[src/rtl/iobus_tty.sv]
// Console teletype on the KA10 I/O bus: CONO/CONI/DATAO/DATAI decode, an async
// serial transmitter and receiver, and a PI request on the assigned channel.
module iobus_tty #(
    parameter logic [6:0] DEVCODE  = 7'o24,
    parameter int         BIT_CLKS = 16
) (
    input  logic        clk,
    input  logic        reset,
    input  logic        iobus_iob_reset,
    input  logic [3:9]  iobus_ios,
    input  logic        iobus_datao_clear,
    input  logic        iobus_datao_set,
    input  logic        iobus_cono_clear,
    input  logic        iobus_cono_set,
    input  logic        iobus_iob_datai,
    input  logic        iobus_iob_coni,
    input  logic [0:35] iobus_iob_out,
    output logic [0:35] iobus_iob_in,
    output logic [1:7]  iobus_pi,
    output logic        tx,
    input  logic        rx
);

    localparam int CW = $clog2(BIT_CLKS);

    typedef enum logic {TX_IDLE, TX_SHIFT} tx_state_t;
    typedef enum logic [1:0] {RX_IDLE, RX_START, RX_DATA, RX_STOP} rx_state_t;

    tx_state_t tx_state, tx_state_next;
    rx_state_t rx_state, rx_state_next;

    logic          sel;
    logic          cono_clr, cono_set, dato_clr, dato_set;
    logic [2:0]    pia;
    logic          tto_busy, tto_flag, tti_busy, tti_flag;
    logic [7:0]    obuf, ibuf;
    logic          tx_go;
    logic [10:0]   tx_sh;
    logic [CW-1:0] tx_cnt;
    logic [3:0]    tx_bit;
    logic          tx_tick, tx_load, tx_done;
    logic [1:0]    rx_sync;
    logic          rx_line, rx_prev, rx_fall;
    logic [7:0]    rx_sh;
    logic [CW-1:0] rx_cnt;
    logic [2:0]    rx_bit;
    logic          rx_tick, rx_start, rx_false, rx_sample, rx_end, rx_stop_ok;
    logic          datai_d, datai_fall;
    logic          unused_bits;

    assign sel        = (iobus_ios == DEVCODE);
    assign cono_clr   = iobus_cono_clear  & sel;
    assign cono_set   = iobus_cono_set    & sel;
    assign dato_clr   = iobus_datao_clear & sel;
    assign dato_set   = iobus_datao_set   & sel;
    assign datai_fall = datai_d & ~iobus_iob_datai & sel;
    assign rx_line    = rx_sync[1];
    assign rx_fall    = rx_prev & ~rx_line;
    assign tx_tick    = (tx_cnt == CW'(BIT_CLKS - 1));
    assign rx_tick    = (rx_cnt == '0);
    assign unused_bits = ^iobus_iob_out[0:27];

    // Line is forced idle whenever the transmitter is not shifting, so any reset
    // releases it in the same cycle.
    assign tx = (tx_state == TX_SHIFT) ? tx_sh[0] : 1'b1;

    // NOTE: sequential state uses non-blocking assignments so every register
    // samples pre-edge values regardless of statement order.
    always_ff @(posedge clk or negedge reset) begin
        if (!reset) begin
            tx_state <= TX_IDLE;
            rx_state <= RX_IDLE;
        end else if (iobus_iob_reset) begin
            tx_state <= TX_IDLE;
            rx_state <= RX_IDLE;
        end else begin
            tx_state <= tx_state_next;
            rx_state <= rx_state_next;
        end
    end

    // NOTE: every signal written here gets a default first, otherwise paths
    // that skip an assignment would infer latches.
    always_comb begin
        tx_state_next = tx_state;
        tx_load       = 1'b0;
        tx_done       = 1'b0;
        case (tx_state)
            TX_IDLE:
                if (tx_go && !tto_busy) begin
                    tx_load       = 1'b1;
                    tx_state_next = TX_SHIFT;
                end
            TX_SHIFT:
                if (tx_tick && tx_bit == 4'd10) begin
                    tx_done       = 1'b1;
                    tx_state_next = TX_IDLE;
                end
        endcase
    end

    always_comb begin
        rx_state_next = rx_state;
        rx_start      = 1'b0;
        rx_false      = 1'b0;
        rx_sample     = 1'b0;
        rx_end        = 1'b0;
        rx_stop_ok    = 1'b0;
        case (rx_state)
            RX_IDLE:
                if (rx_fall) begin
                    rx_start      = 1'b1;
                    rx_state_next = RX_START;
                end
            RX_START:
                if (rx_tick) begin
                    if (!rx_line) begin
                        rx_state_next = RX_DATA;
                    end else begin
                        rx_false      = 1'b1;
                        rx_state_next = RX_IDLE;
                    end
                end
            RX_DATA:
                if (rx_tick) begin
                    rx_sample = 1'b1;
                    if (rx_bit == 3'd7) rx_state_next = RX_STOP;
                end
            RX_STOP:
                if (rx_tick) begin
                    rx_end        = 1'b1;
                    rx_stop_ok    = rx_line;
                    rx_state_next = RX_IDLE;
                end
        endcase
    end

    // Frame is {stop, stop, data LSB-first, start}; shifting in 1s keeps the
    // tail at the stop level.
    always_ff @(posedge clk or negedge reset) begin
        if (!reset) begin
            tx_go  <= 1'b0;
            tx_sh  <= '1;
            tx_cnt <= '0;
            tx_bit <= '0;
        end else if (iobus_iob_reset) begin
            tx_go  <= 1'b0;
            tx_sh  <= '1;
            tx_cnt <= '0;
            tx_bit <= '0;
        end else begin
            tx_go <= dato_set;
            if (tx_load) begin
                tx_sh  <= {2'b11, obuf, 1'b0};
                tx_cnt <= '0;
                tx_bit <= '0;
            end else if (tx_state == TX_SHIFT) begin
                if (tx_tick) begin
                    tx_cnt <= '0;
                    tx_bit <= tx_bit + 4'd1;
                    tx_sh  <= {1'b1, tx_sh[10:1]};
                end else begin
                    tx_cnt <= tx_cnt + 1'b1;
                end
            end
        end
    end

    // The half-bit start delay puts every later sample in the middle of its bit.
    always_ff @(posedge clk or negedge reset) begin
        if (!reset) begin
            rx_sync <= 2'b11;
            rx_prev <= 1'b1;
            rx_sh   <= '0;
            rx_cnt  <= '0;
            rx_bit  <= '0;
        end else if (iobus_iob_reset) begin
            rx_sync <= 2'b11;
            rx_prev <= 1'b1;
            rx_sh   <= '0;
            rx_cnt  <= '0;
            rx_bit  <= '0;
        end else begin
            rx_sync <= {rx_sync[0], rx};
            rx_prev <= rx_line;
            if (rx_start) begin
                rx_cnt <= CW'(BIT_CLKS / 2 - 1);
                rx_bit <= '0;
            end else if (rx_state != RX_IDLE) begin
                rx_cnt <= rx_tick ? CW'(BIT_CLKS - 1) : rx_cnt - 1'b1;
            end
            if (rx_sample) begin
                rx_sh  <= {rx_line, rx_sh[7:1]};
                rx_bit <= rx_bit + 3'd1;
            end
        end
    end

    // NOTE: obuf and ibuf are software-visible registers, not a memory array, so
    // they are cleared by both resets like any other state.
    always_ff @(posedge clk or negedge reset) begin
        if (!reset) begin
            pia      <= '0;
            tto_busy <= 1'b0;
            tto_flag <= 1'b0;
            tti_busy <= 1'b0;
            tti_flag <= 1'b0;
            obuf     <= '0;
            ibuf     <= '0;
            datai_d  <= 1'b0;
        end else if (iobus_iob_reset) begin
            pia      <= '0;
            tto_busy <= 1'b0;
            tto_flag <= 1'b0;
            tti_busy <= 1'b0;
            tti_flag <= 1'b0;
            obuf     <= '0;
            ibuf     <= '0;
            datai_d  <= 1'b0;
        end else begin
            datai_d <= iobus_iob_datai & sel;
            obuf    <= (dato_clr ? 8'h00 : obuf) | (dato_set ? iobus_iob_out[28:35] : 8'h00);

            if (cono_clr) pia <= '0;
            if (cono_set) pia <= iobus_iob_out[33:35];

            // Later assignments win: hardware events override CONO clears.
            if (cono_set && iobus_iob_out[29]) tti_busy <= 1'b0;
            if (rx_start)                      tti_busy <= 1'b1;
            if (rx_false || rx_end)            tti_busy <= 1'b0;

            if ((cono_set && iobus_iob_out[30]) || datai_fall) tti_flag <= 1'b0;
            if (rx_end && rx_stop_ok) begin
                tti_flag <= 1'b1;
                ibuf     <= rx_sh;
            end

            if (cono_set && iobus_iob_out[31]) tto_busy <= 1'b0;
            if (tx_load)                       tto_busy <= 1'b1;
            if (tx_done)                       tto_busy <= 1'b0;

            if (tx_load)                       tto_flag <= 1'b0;
            if (cono_set && iobus_iob_out[32]) tto_flag <= 1'b0;
            if (cono_set && iobus_iob_out[28]) tto_flag <= 1'b1;
            if (tx_done)                       tto_flag <= 1'b1;
        end
    end

    always_comb begin
        iobus_iob_in = '0;
        if (iobus_iob_coni && sel) begin
            iobus_iob_in[29]    = tti_busy;
            iobus_iob_in[30]    = tti_flag;
            iobus_iob_in[31]    = tto_busy;
            iobus_iob_in[32]    = tto_flag;
            iobus_iob_in[33:35] = pia;
        end
        if (iobus_iob_datai && sel) begin
            iobus_iob_in[28:35] = iobus_iob_in[28:35] | ibuf;
        end
    end

    always_comb begin
        iobus_pi = '0;
        for (int n = 1; n <= 7; n++) begin
            iobus_pi[n] = (pia == 3'(n)) && (tti_flag || tto_flag);
        end
    end

endmodule
[config.mk]
export PLATFORM = ihp-sg13g2
export DESIGN_NAME = iobus_tty
export DESIGN_NICKNAME = d
export VERILOG_FILES = /design/src/rtl/iobus_tty.sv
export SDC_FILE = /design/constraint.sdc
export NUM_CORES = 1
export LEC_CHECK = 0
export BUFFER_PORTS_ARGS = -buffer_cell sg13g2_buf_4
export CAP_MARGIN = 20
export CORE_ASPECT_RATIO = 0.7
export CORE_MARGIN = 20
export CORE_UTILIZATION = 48
export CTS_CLUSTER_SIZE = 4
export DETAILED_ROUTE_END_ITERATION = 12
export PLACE_DENSITY = 0.84
export SYNTH_ARGS = -nofsm -noshare
export SYNTH_HDL_FRONTEND = slang
export SYNTH_SLANG_ARGS = --single-unit
[constraint.sdc]
create_clock -name clk -period 1.01 [get_ports clk]
set_input_delay 0.0505 -clock clk [delete_from_list [all_inputs] [get_ports clk]]
set_output_delay 0.0505 -clock clk [all_outputs]
set_load 0.01 [all_outputs]
### Word level (Yosys, flattened, before mapping)

Cells that the tools add are included.

| cells by class | value |
|---|---|
| equal/unequal tests | 19 |
| muxes and demuxes | 77 |
| add/sub/neg operators | 4 |
| bitwise logic cells | 13 |
| reductions and logical operators | 37 |

Operators with widths:

| kind | number |
|---|---|
| $mux 8 | 8 |
| $mux 4 | 12 |
| $mux 11 | 4 |
| $mux 1 | 36 |
| $mux 3 | 6 |
| $reduce_bool 3->1 | 6 |
| $logic_and 1x1->1 | 17 |
| $mux 2 | 8 |
| $eq 3x3->1 const B | 5 |
| $ne 3x3->1 const B | 5 |
| $add 4x1->4 const B | 2 |
| $and 1x1->1 | 8 |
| $eq 4x4->1 const B | 2 |
| $or 7x8->8 | 1 |
| $or 8x8->8 | 1 |
| $pmux 2 s4 | 1 |
| $reduce_bool 4->1 | 2 |
| $eq 7x5->1 const B | 1 |
| $mux 7 | 1 |
| $eq 3x2->1 const B | 2 |
| $reduce_bool 2->1 | 3 |
| $reduce_and 5->1 | 1 |
| $reduce_bool 5->1 | 1 |
| $eq 2x2->1 const B | 2 |
| 11 further kinds | 15 |

| storage, ports and cells | value |
|---|---|
| register bits after elaboration | 65 |
| logic and storage cells | 169 |

### Depth between registers and ports, before layout

| depth | value |
|---|---|
| word-level depth | 9 |
| gate-level depth with buffers | 7 |
| gate-level depth less buffers | 5 |

### Least setup slack after synthesis

No wires, ideal clock.

| timing | value |
|---|---|
| kind | register -> register |
| from | reg rx_cnt[0] |
| to | reg ibuf[0] |
| stages on the path, launching flop included | 7 |
| period minus slack after synthesis | 1.112 ns |
| buffers on the path | 1 |
| setup time | 0.125 ns |
| path slack | -0.102 ns |
| arrival time | 0.987 ns |
| cells stage by stage | dfrbpq_1 > nor4_2 > and2_1 > nand3b_1 > buf_4 > mux2_1 > nor2b_1 |

| on the way | value |
|---|---|
| word-level cells in the longest chain between the ends | 5 |
| elaborated cells between the ends (all ways) | 7 |
| those cells by class | mux (4); reduce/logical (3) |

Ends and longest elaborated chain:

| what | line | source |
|---|---|---|
| start: declaration | 45 | `logic [CW-1:0] rx_cnt;` |
| start signal: assignment | 187 | `rx_cnt <= CW'(BIT_CLKS / 2 - 1);` |
| start signal: assignment | 190 | `rx_cnt <= rx_tick ? CW'(BIT_CLKS - 1) : rx_cnt - 1'b1;` |
| $logic_not 4->1 * | 60 | `assign rx_tick = (rx_cnt == '0);` |
| $mux 1 | 130 | `if (rx_tick) begin` |
| $mux 1 | 109 | `case (rx_state)` |
| $logic_and 1x1->1 * | 233 | `if (rx_end && rx_stop_ok) begin` |
| $reduce_bool 2->1 (no line) * | - |  |
| end signal: assignment | 235 | `ibuf <= rx_sh;` |
| end: declaration | 36 | `logic [7:0] obuf, ibuf;` |

Mark *: on every way between the ends. The rest lies on a longest branch, timed or not.
A chain may end at the register's enable or synchronous reset.

### Final worst setup path

| timing | value |
|---|---|
| from | reg rx_cnt[1] |
| to | reg ibuf[2] |

The elaborated chain is that of the path after synthesis.

==> flow_summary_export.csv <==
group,metric,value,unit
cts,clock_sinks,63,
grt,grt_max_degree,17,
power_and_ir_drop,p_sw,942,µW
critical_path,start_kind,"flop",
critical_path,cp.required,1220,ps
drt,vias,2799,
cts,clkTransAtPathRegs,30,ps
critical_path,path_buf_inv,1,
synthesis,yosysTopAreaCellShare,54.4,%
timing,rsz0062_at_grt,"yes",
final_layout,fillers,489,
timing,finalClockSkew,3.64,ps
critical_path,reg2reg_slack,-130,ps
timing,worst_slew_pin_slew,227,ps
placement,dp_hpwl,8.93,mm
timing,final.period_utilization,113,%
worst_hold_path,hp-start,"iobus_iob_reset",
critical_path,crit_family,"simple AND/OR/NAND/NOR gates",
grt,grtUsageTotal,7.49,%
final_layout,area_delta_synth_final,37.4,%
synthesis,syn_area,5670,µm²
power_and_ir_drop,p_int,4.92,mW
critical_path,slowest_delay,190,ps
final_layout,seq_area,3100,µm²
power_and_ir_drop,p_leak,283,nW
critical_path,reg2reg_depth,6,
synthesis,ys_types,31,
drt,drt_wl_total,12.2,mm
synthesis,ys_seq_elements,63,
worst_hold_path,min_to,"tto_flag$_DFFE_PN0P_",
die,die_y,131,µm
status,status,"finished, violations left",
power_and_ir_drop,pwr-share-comb,5.8,%
critical_path,cp_cell_sequence,"nor4_2 -> and2_1 -> nand3b_1 -> buf_8 -> mux2_1 -> nor2b_2",
critical_path,path_max_fanout,8,
timing,setup_viol,20,
drt,wl_per_cell,25.0,µm
synthesis,netlist_top_cells_area,"dfrbpq_1, nor2_1, buf_1, a22oi_1, mux2_1",
critical_path,cp_data_arrival_time,1350,ps
cts,cts.root.buffer_cell,"buf_4",
cts,cts_max_level,4,
status,violations,"max-fanout violations, negative setup slack",
placement,gp_congestion,0.504,
synthesis,yosys.area_share.simple,21.6,%
cts,clkLatencyLatePin,330,ps
drt,viasPerCell,5.72,
critical_path,critPathKind,"flop to flop",
synthesis,synth_largest_area_cell,"dfrbpq_1",
synthesis,muxShareOfSynthArea,4.16,%
critical_path,cpMaxStageDelayCell,"dfrbpq_2",
power_and_ir_drop,power.density,752,nW/µm²
power_and_ir_drop,p_clk_share,35.7,%
die,coreArea,11300,µm²
drt,drt_iter0_markers,183,
drt,first_pass_iters,4,
synthesis,synth_compound_area_share,10.5,%
critical_path,worstReg2RegStart,"rx_cnt[1]$_DFFE_PN0P_",
timing,fin_ws,-128,ps
final_layout,final_nets,529,
die,fp.dieArea,22300,µm²
cts,cts_buffers,17,
final_layout,drive_above_1_share,25.2,%
worst_hold_path,hold_path.class,"primary input to flop",
synthesis,synth_xor_xnor_area_share,2.56,%
die,die_width,170,µm
final_layout,num_antenna_cells,0,
timing,slew_headroom,91.0,%
synthesis,synth.avg_cell_area,16.8,µm²
timing,hold_violations,0,
final_layout,multi_input_area,2330,µm²
final_layout,finalNonFillerCells,489,
synthesis,yosys_warnings,1,
power_and_ir_drop,swShare,16.1,%
timing,finalMaxSlewViolations,0,
timing,fmax,879,MHz
grt,grt_first_pass_wirelength,18.7,mm
drt,ant_nets,0,
critical_path,worstReg2RegEnd,"ibuf[2]$_DFFE_PN0P_",
grt,antenna_found_initial,0,
grt,grt_pass1_vias,2870,
synthesis,seq_area_frac_synth,54.4,%
die,io_pins,97,
cts,cts_tree,"done",
synthesis,synth_comb_area_leader,"simple AND/OR/NAND/NOR gates",
worst_hold_path,whs_path_depth,3,
placement,pre_cts_slack,-73.5,ps
placement,port_buffers,40,
drt,drc,0,
die,initial_utilization,50.3,%
timing,drv_fanout,1,
die,well_tap_count,0,
die,rows,23,
cts,cts_buffer_depth,2,
power_and_ir_drop,p_seq_share,58.5,%
placement,dpl.cell_count,416,
flow_run,cap_violations,0,
grt,grt_overflow_total,0,
critical_path,worstSetupEndpointType,"flop",
timing,fin_crit,1140,ps
power_and_ir_drop,worst_ir_drop_vdd,7280,µV
synthesis,netlist_instances,338,
==> metal layers <==
layer   vias to the layer above  wire length [µm]  global-route usage, %
Metal1                     1440                 -                      -
Metal2                     1253              6620                   19.3
Metal3                      101              5180                   11.4
Metal4                        5               383                 0.0815
Metal5                        -                52                      0
==> kinds of logic after synthesis <==
logic type / after synthesis
and+or+nand+nor: 140
DFF: 63
AOI/OAI and AO/OA: 59
buffers and inverters: 52
muxes: 13
xor gates and xnor gates: 10
other: 1
==> final cells by class <==
| class | instances | area share [%] |
|---|---|---|
| timing repair buffer | 135 | 20.7 |
| clock inverter | 1 | 0.0698 |
| tie | 28 | 2.61 |
| multi-input combinational | 222 | 29.8 |
| sequential | 63 | 39.8 |
| inverter | 9 | 0.628 |
| clock buffer | 31 | 6.33 |
==> flip-flops by register name, indices dropped and copies added, names as in the netlist <==
register and cells:
pia 3, tx_state 1, obuf 8, tti_busy 1, rx_sh 8, tx_cnt 4, tx_go 1, tti_flag 1
tto_flag 1, rx_bit 3, datai_d 1, rx_cnt 4, rx_state 2, ibuf 8, rx_prev 1, tx_bit 4
tto_busy 1, tx_sh 9, rx_sync 2
==> how the worst max path moves through the flow <==
stage	startpoint	endpoint	slack, ps	depth (start not counted)
floorplan	rx_cnt[1]$_DFFE_PN0P_	ibuf[0]$_DFFE_PN0P_	-70	6
global placement	rx_cnt[3]$_DFFE_PN0P_	ibuf[4]$_DFFE_PN0P_	-30	6
detailed placement	rx_cnt[3]$_DFFE_PN0P_	rx_sh[0]$_DFFE_PN0P_	-70	7
CTS	rx_cnt[3]$_DFFE_PN0P_	ibuf[4]$_DFFE_PN0P_	-90	6
global route	rx_cnt[3]$_DFFE_PN0P_	ibuf[0]$_DFFE_PN0P_	-200	6
finish	rx_cnt[1]$_DFFE_PN0P_	ibuf[2]$_DFFE_PN0P_	-130	6
==> worst reg2reg max path, stage delays in order, from the launching register on <==
cell and delay, ps:
dfrbpq_2 190, nor4_2 180, and2_1 140, nand3b_1 160, buf_8 140, mux2_1 130
nor2b_2 90
==> per-stage QoR <==
| stage | hold WS, ps | utilization (%) | setup TNS [ps] | total power, mW | instance area (µm²) |
|---|---|---|---|---|---|
| after CTS | 4.20 | 67.2 | -860 | 5.85 | 7580 |
| after global placement | 174 | 58.7 | -370 | 3.72 | 6620 |
| final | 31.8 | 69.2 | -1560 | 5.87 | 7790 |
| after detailed placement | 183 | 58.7 | -1180 | 3.73 | 6620 |
| after global routing | 27.3 | 69.2 | -3120 | 6.01 | 7790 |
| after floorplan | 103 | - | -542 | 3.60 | 5870 |
==> synth_stat cells (all sizes together) <==
cell / n
o21ai: 16
mux2: 13
nor2b: 14
nand2: 30
a22oi: 24
nand3b: 7
or2: 5
tielo: 1
a221oi: 1
and2: 6
a21o: 3
xor2: 5
a21oi: 15
nand2b: 5
or4: 1
xnor2: 5
buf: 43
nor2: 45
and3: 3
dfrbpq: 63
inv: 9
nor4: 6
nand3: 8
nor3: 5
nand4: 5
==> placed cells by master (no fill, tap or decap), types with 3 or more instances in the layout <==
cell type      Yosys  routed
a21o_1             3       3
a21oi_1           15      11
a21oi_2            0       4
a22oi_1           24      24
and2_1             6       4
buf_1             37      65
buf_2              5      13
buf_4              1      47
buf_8              0      23
dfrbpq_1          63      54
dfrbpq_2           0       9
dlygate4sd3_1      0      18
inv_1              9      10
mux2_1            13      13
nand2_1           29      20
nand2_2            1      10
nand2b_1           5       4
nand3_1            8       8
nand3b_1           7       7
nand4_1            5       5
nor2_1            45      42
nor2_2             0       3
nor2b_1           13      12
nor3_1             5       3
nor4_2             2       5
o21ai_1           16      16
or2_1              5       5
tielo              1      28
xnor2_1            5       5
xor2_1             5       5
==> power groups by stage <==
stage                     sequential (mW)  combinational [mW]  clock (mW)
after detailed placement             3.46               0.271           0
after CTS                            3.43               0.319        2.10
after global routing                 3.43               0.370        2.21
final                                3.43               0.339        2.10
after floorplan                      3.46               0.133           0
after global placement               3.46               0.261           0
==> timing repair <==
action                                  4_1_cts  5_1_grt
endpoints found under the hold margin        21        0
setup buffers                                10       15
pin swaps                                    10       15
resized for setup                            21       21
hold buffers                                 18        0
endpoints found under the setup margin       26       44
Note: power is estimated with default switching activity, not from simulation.
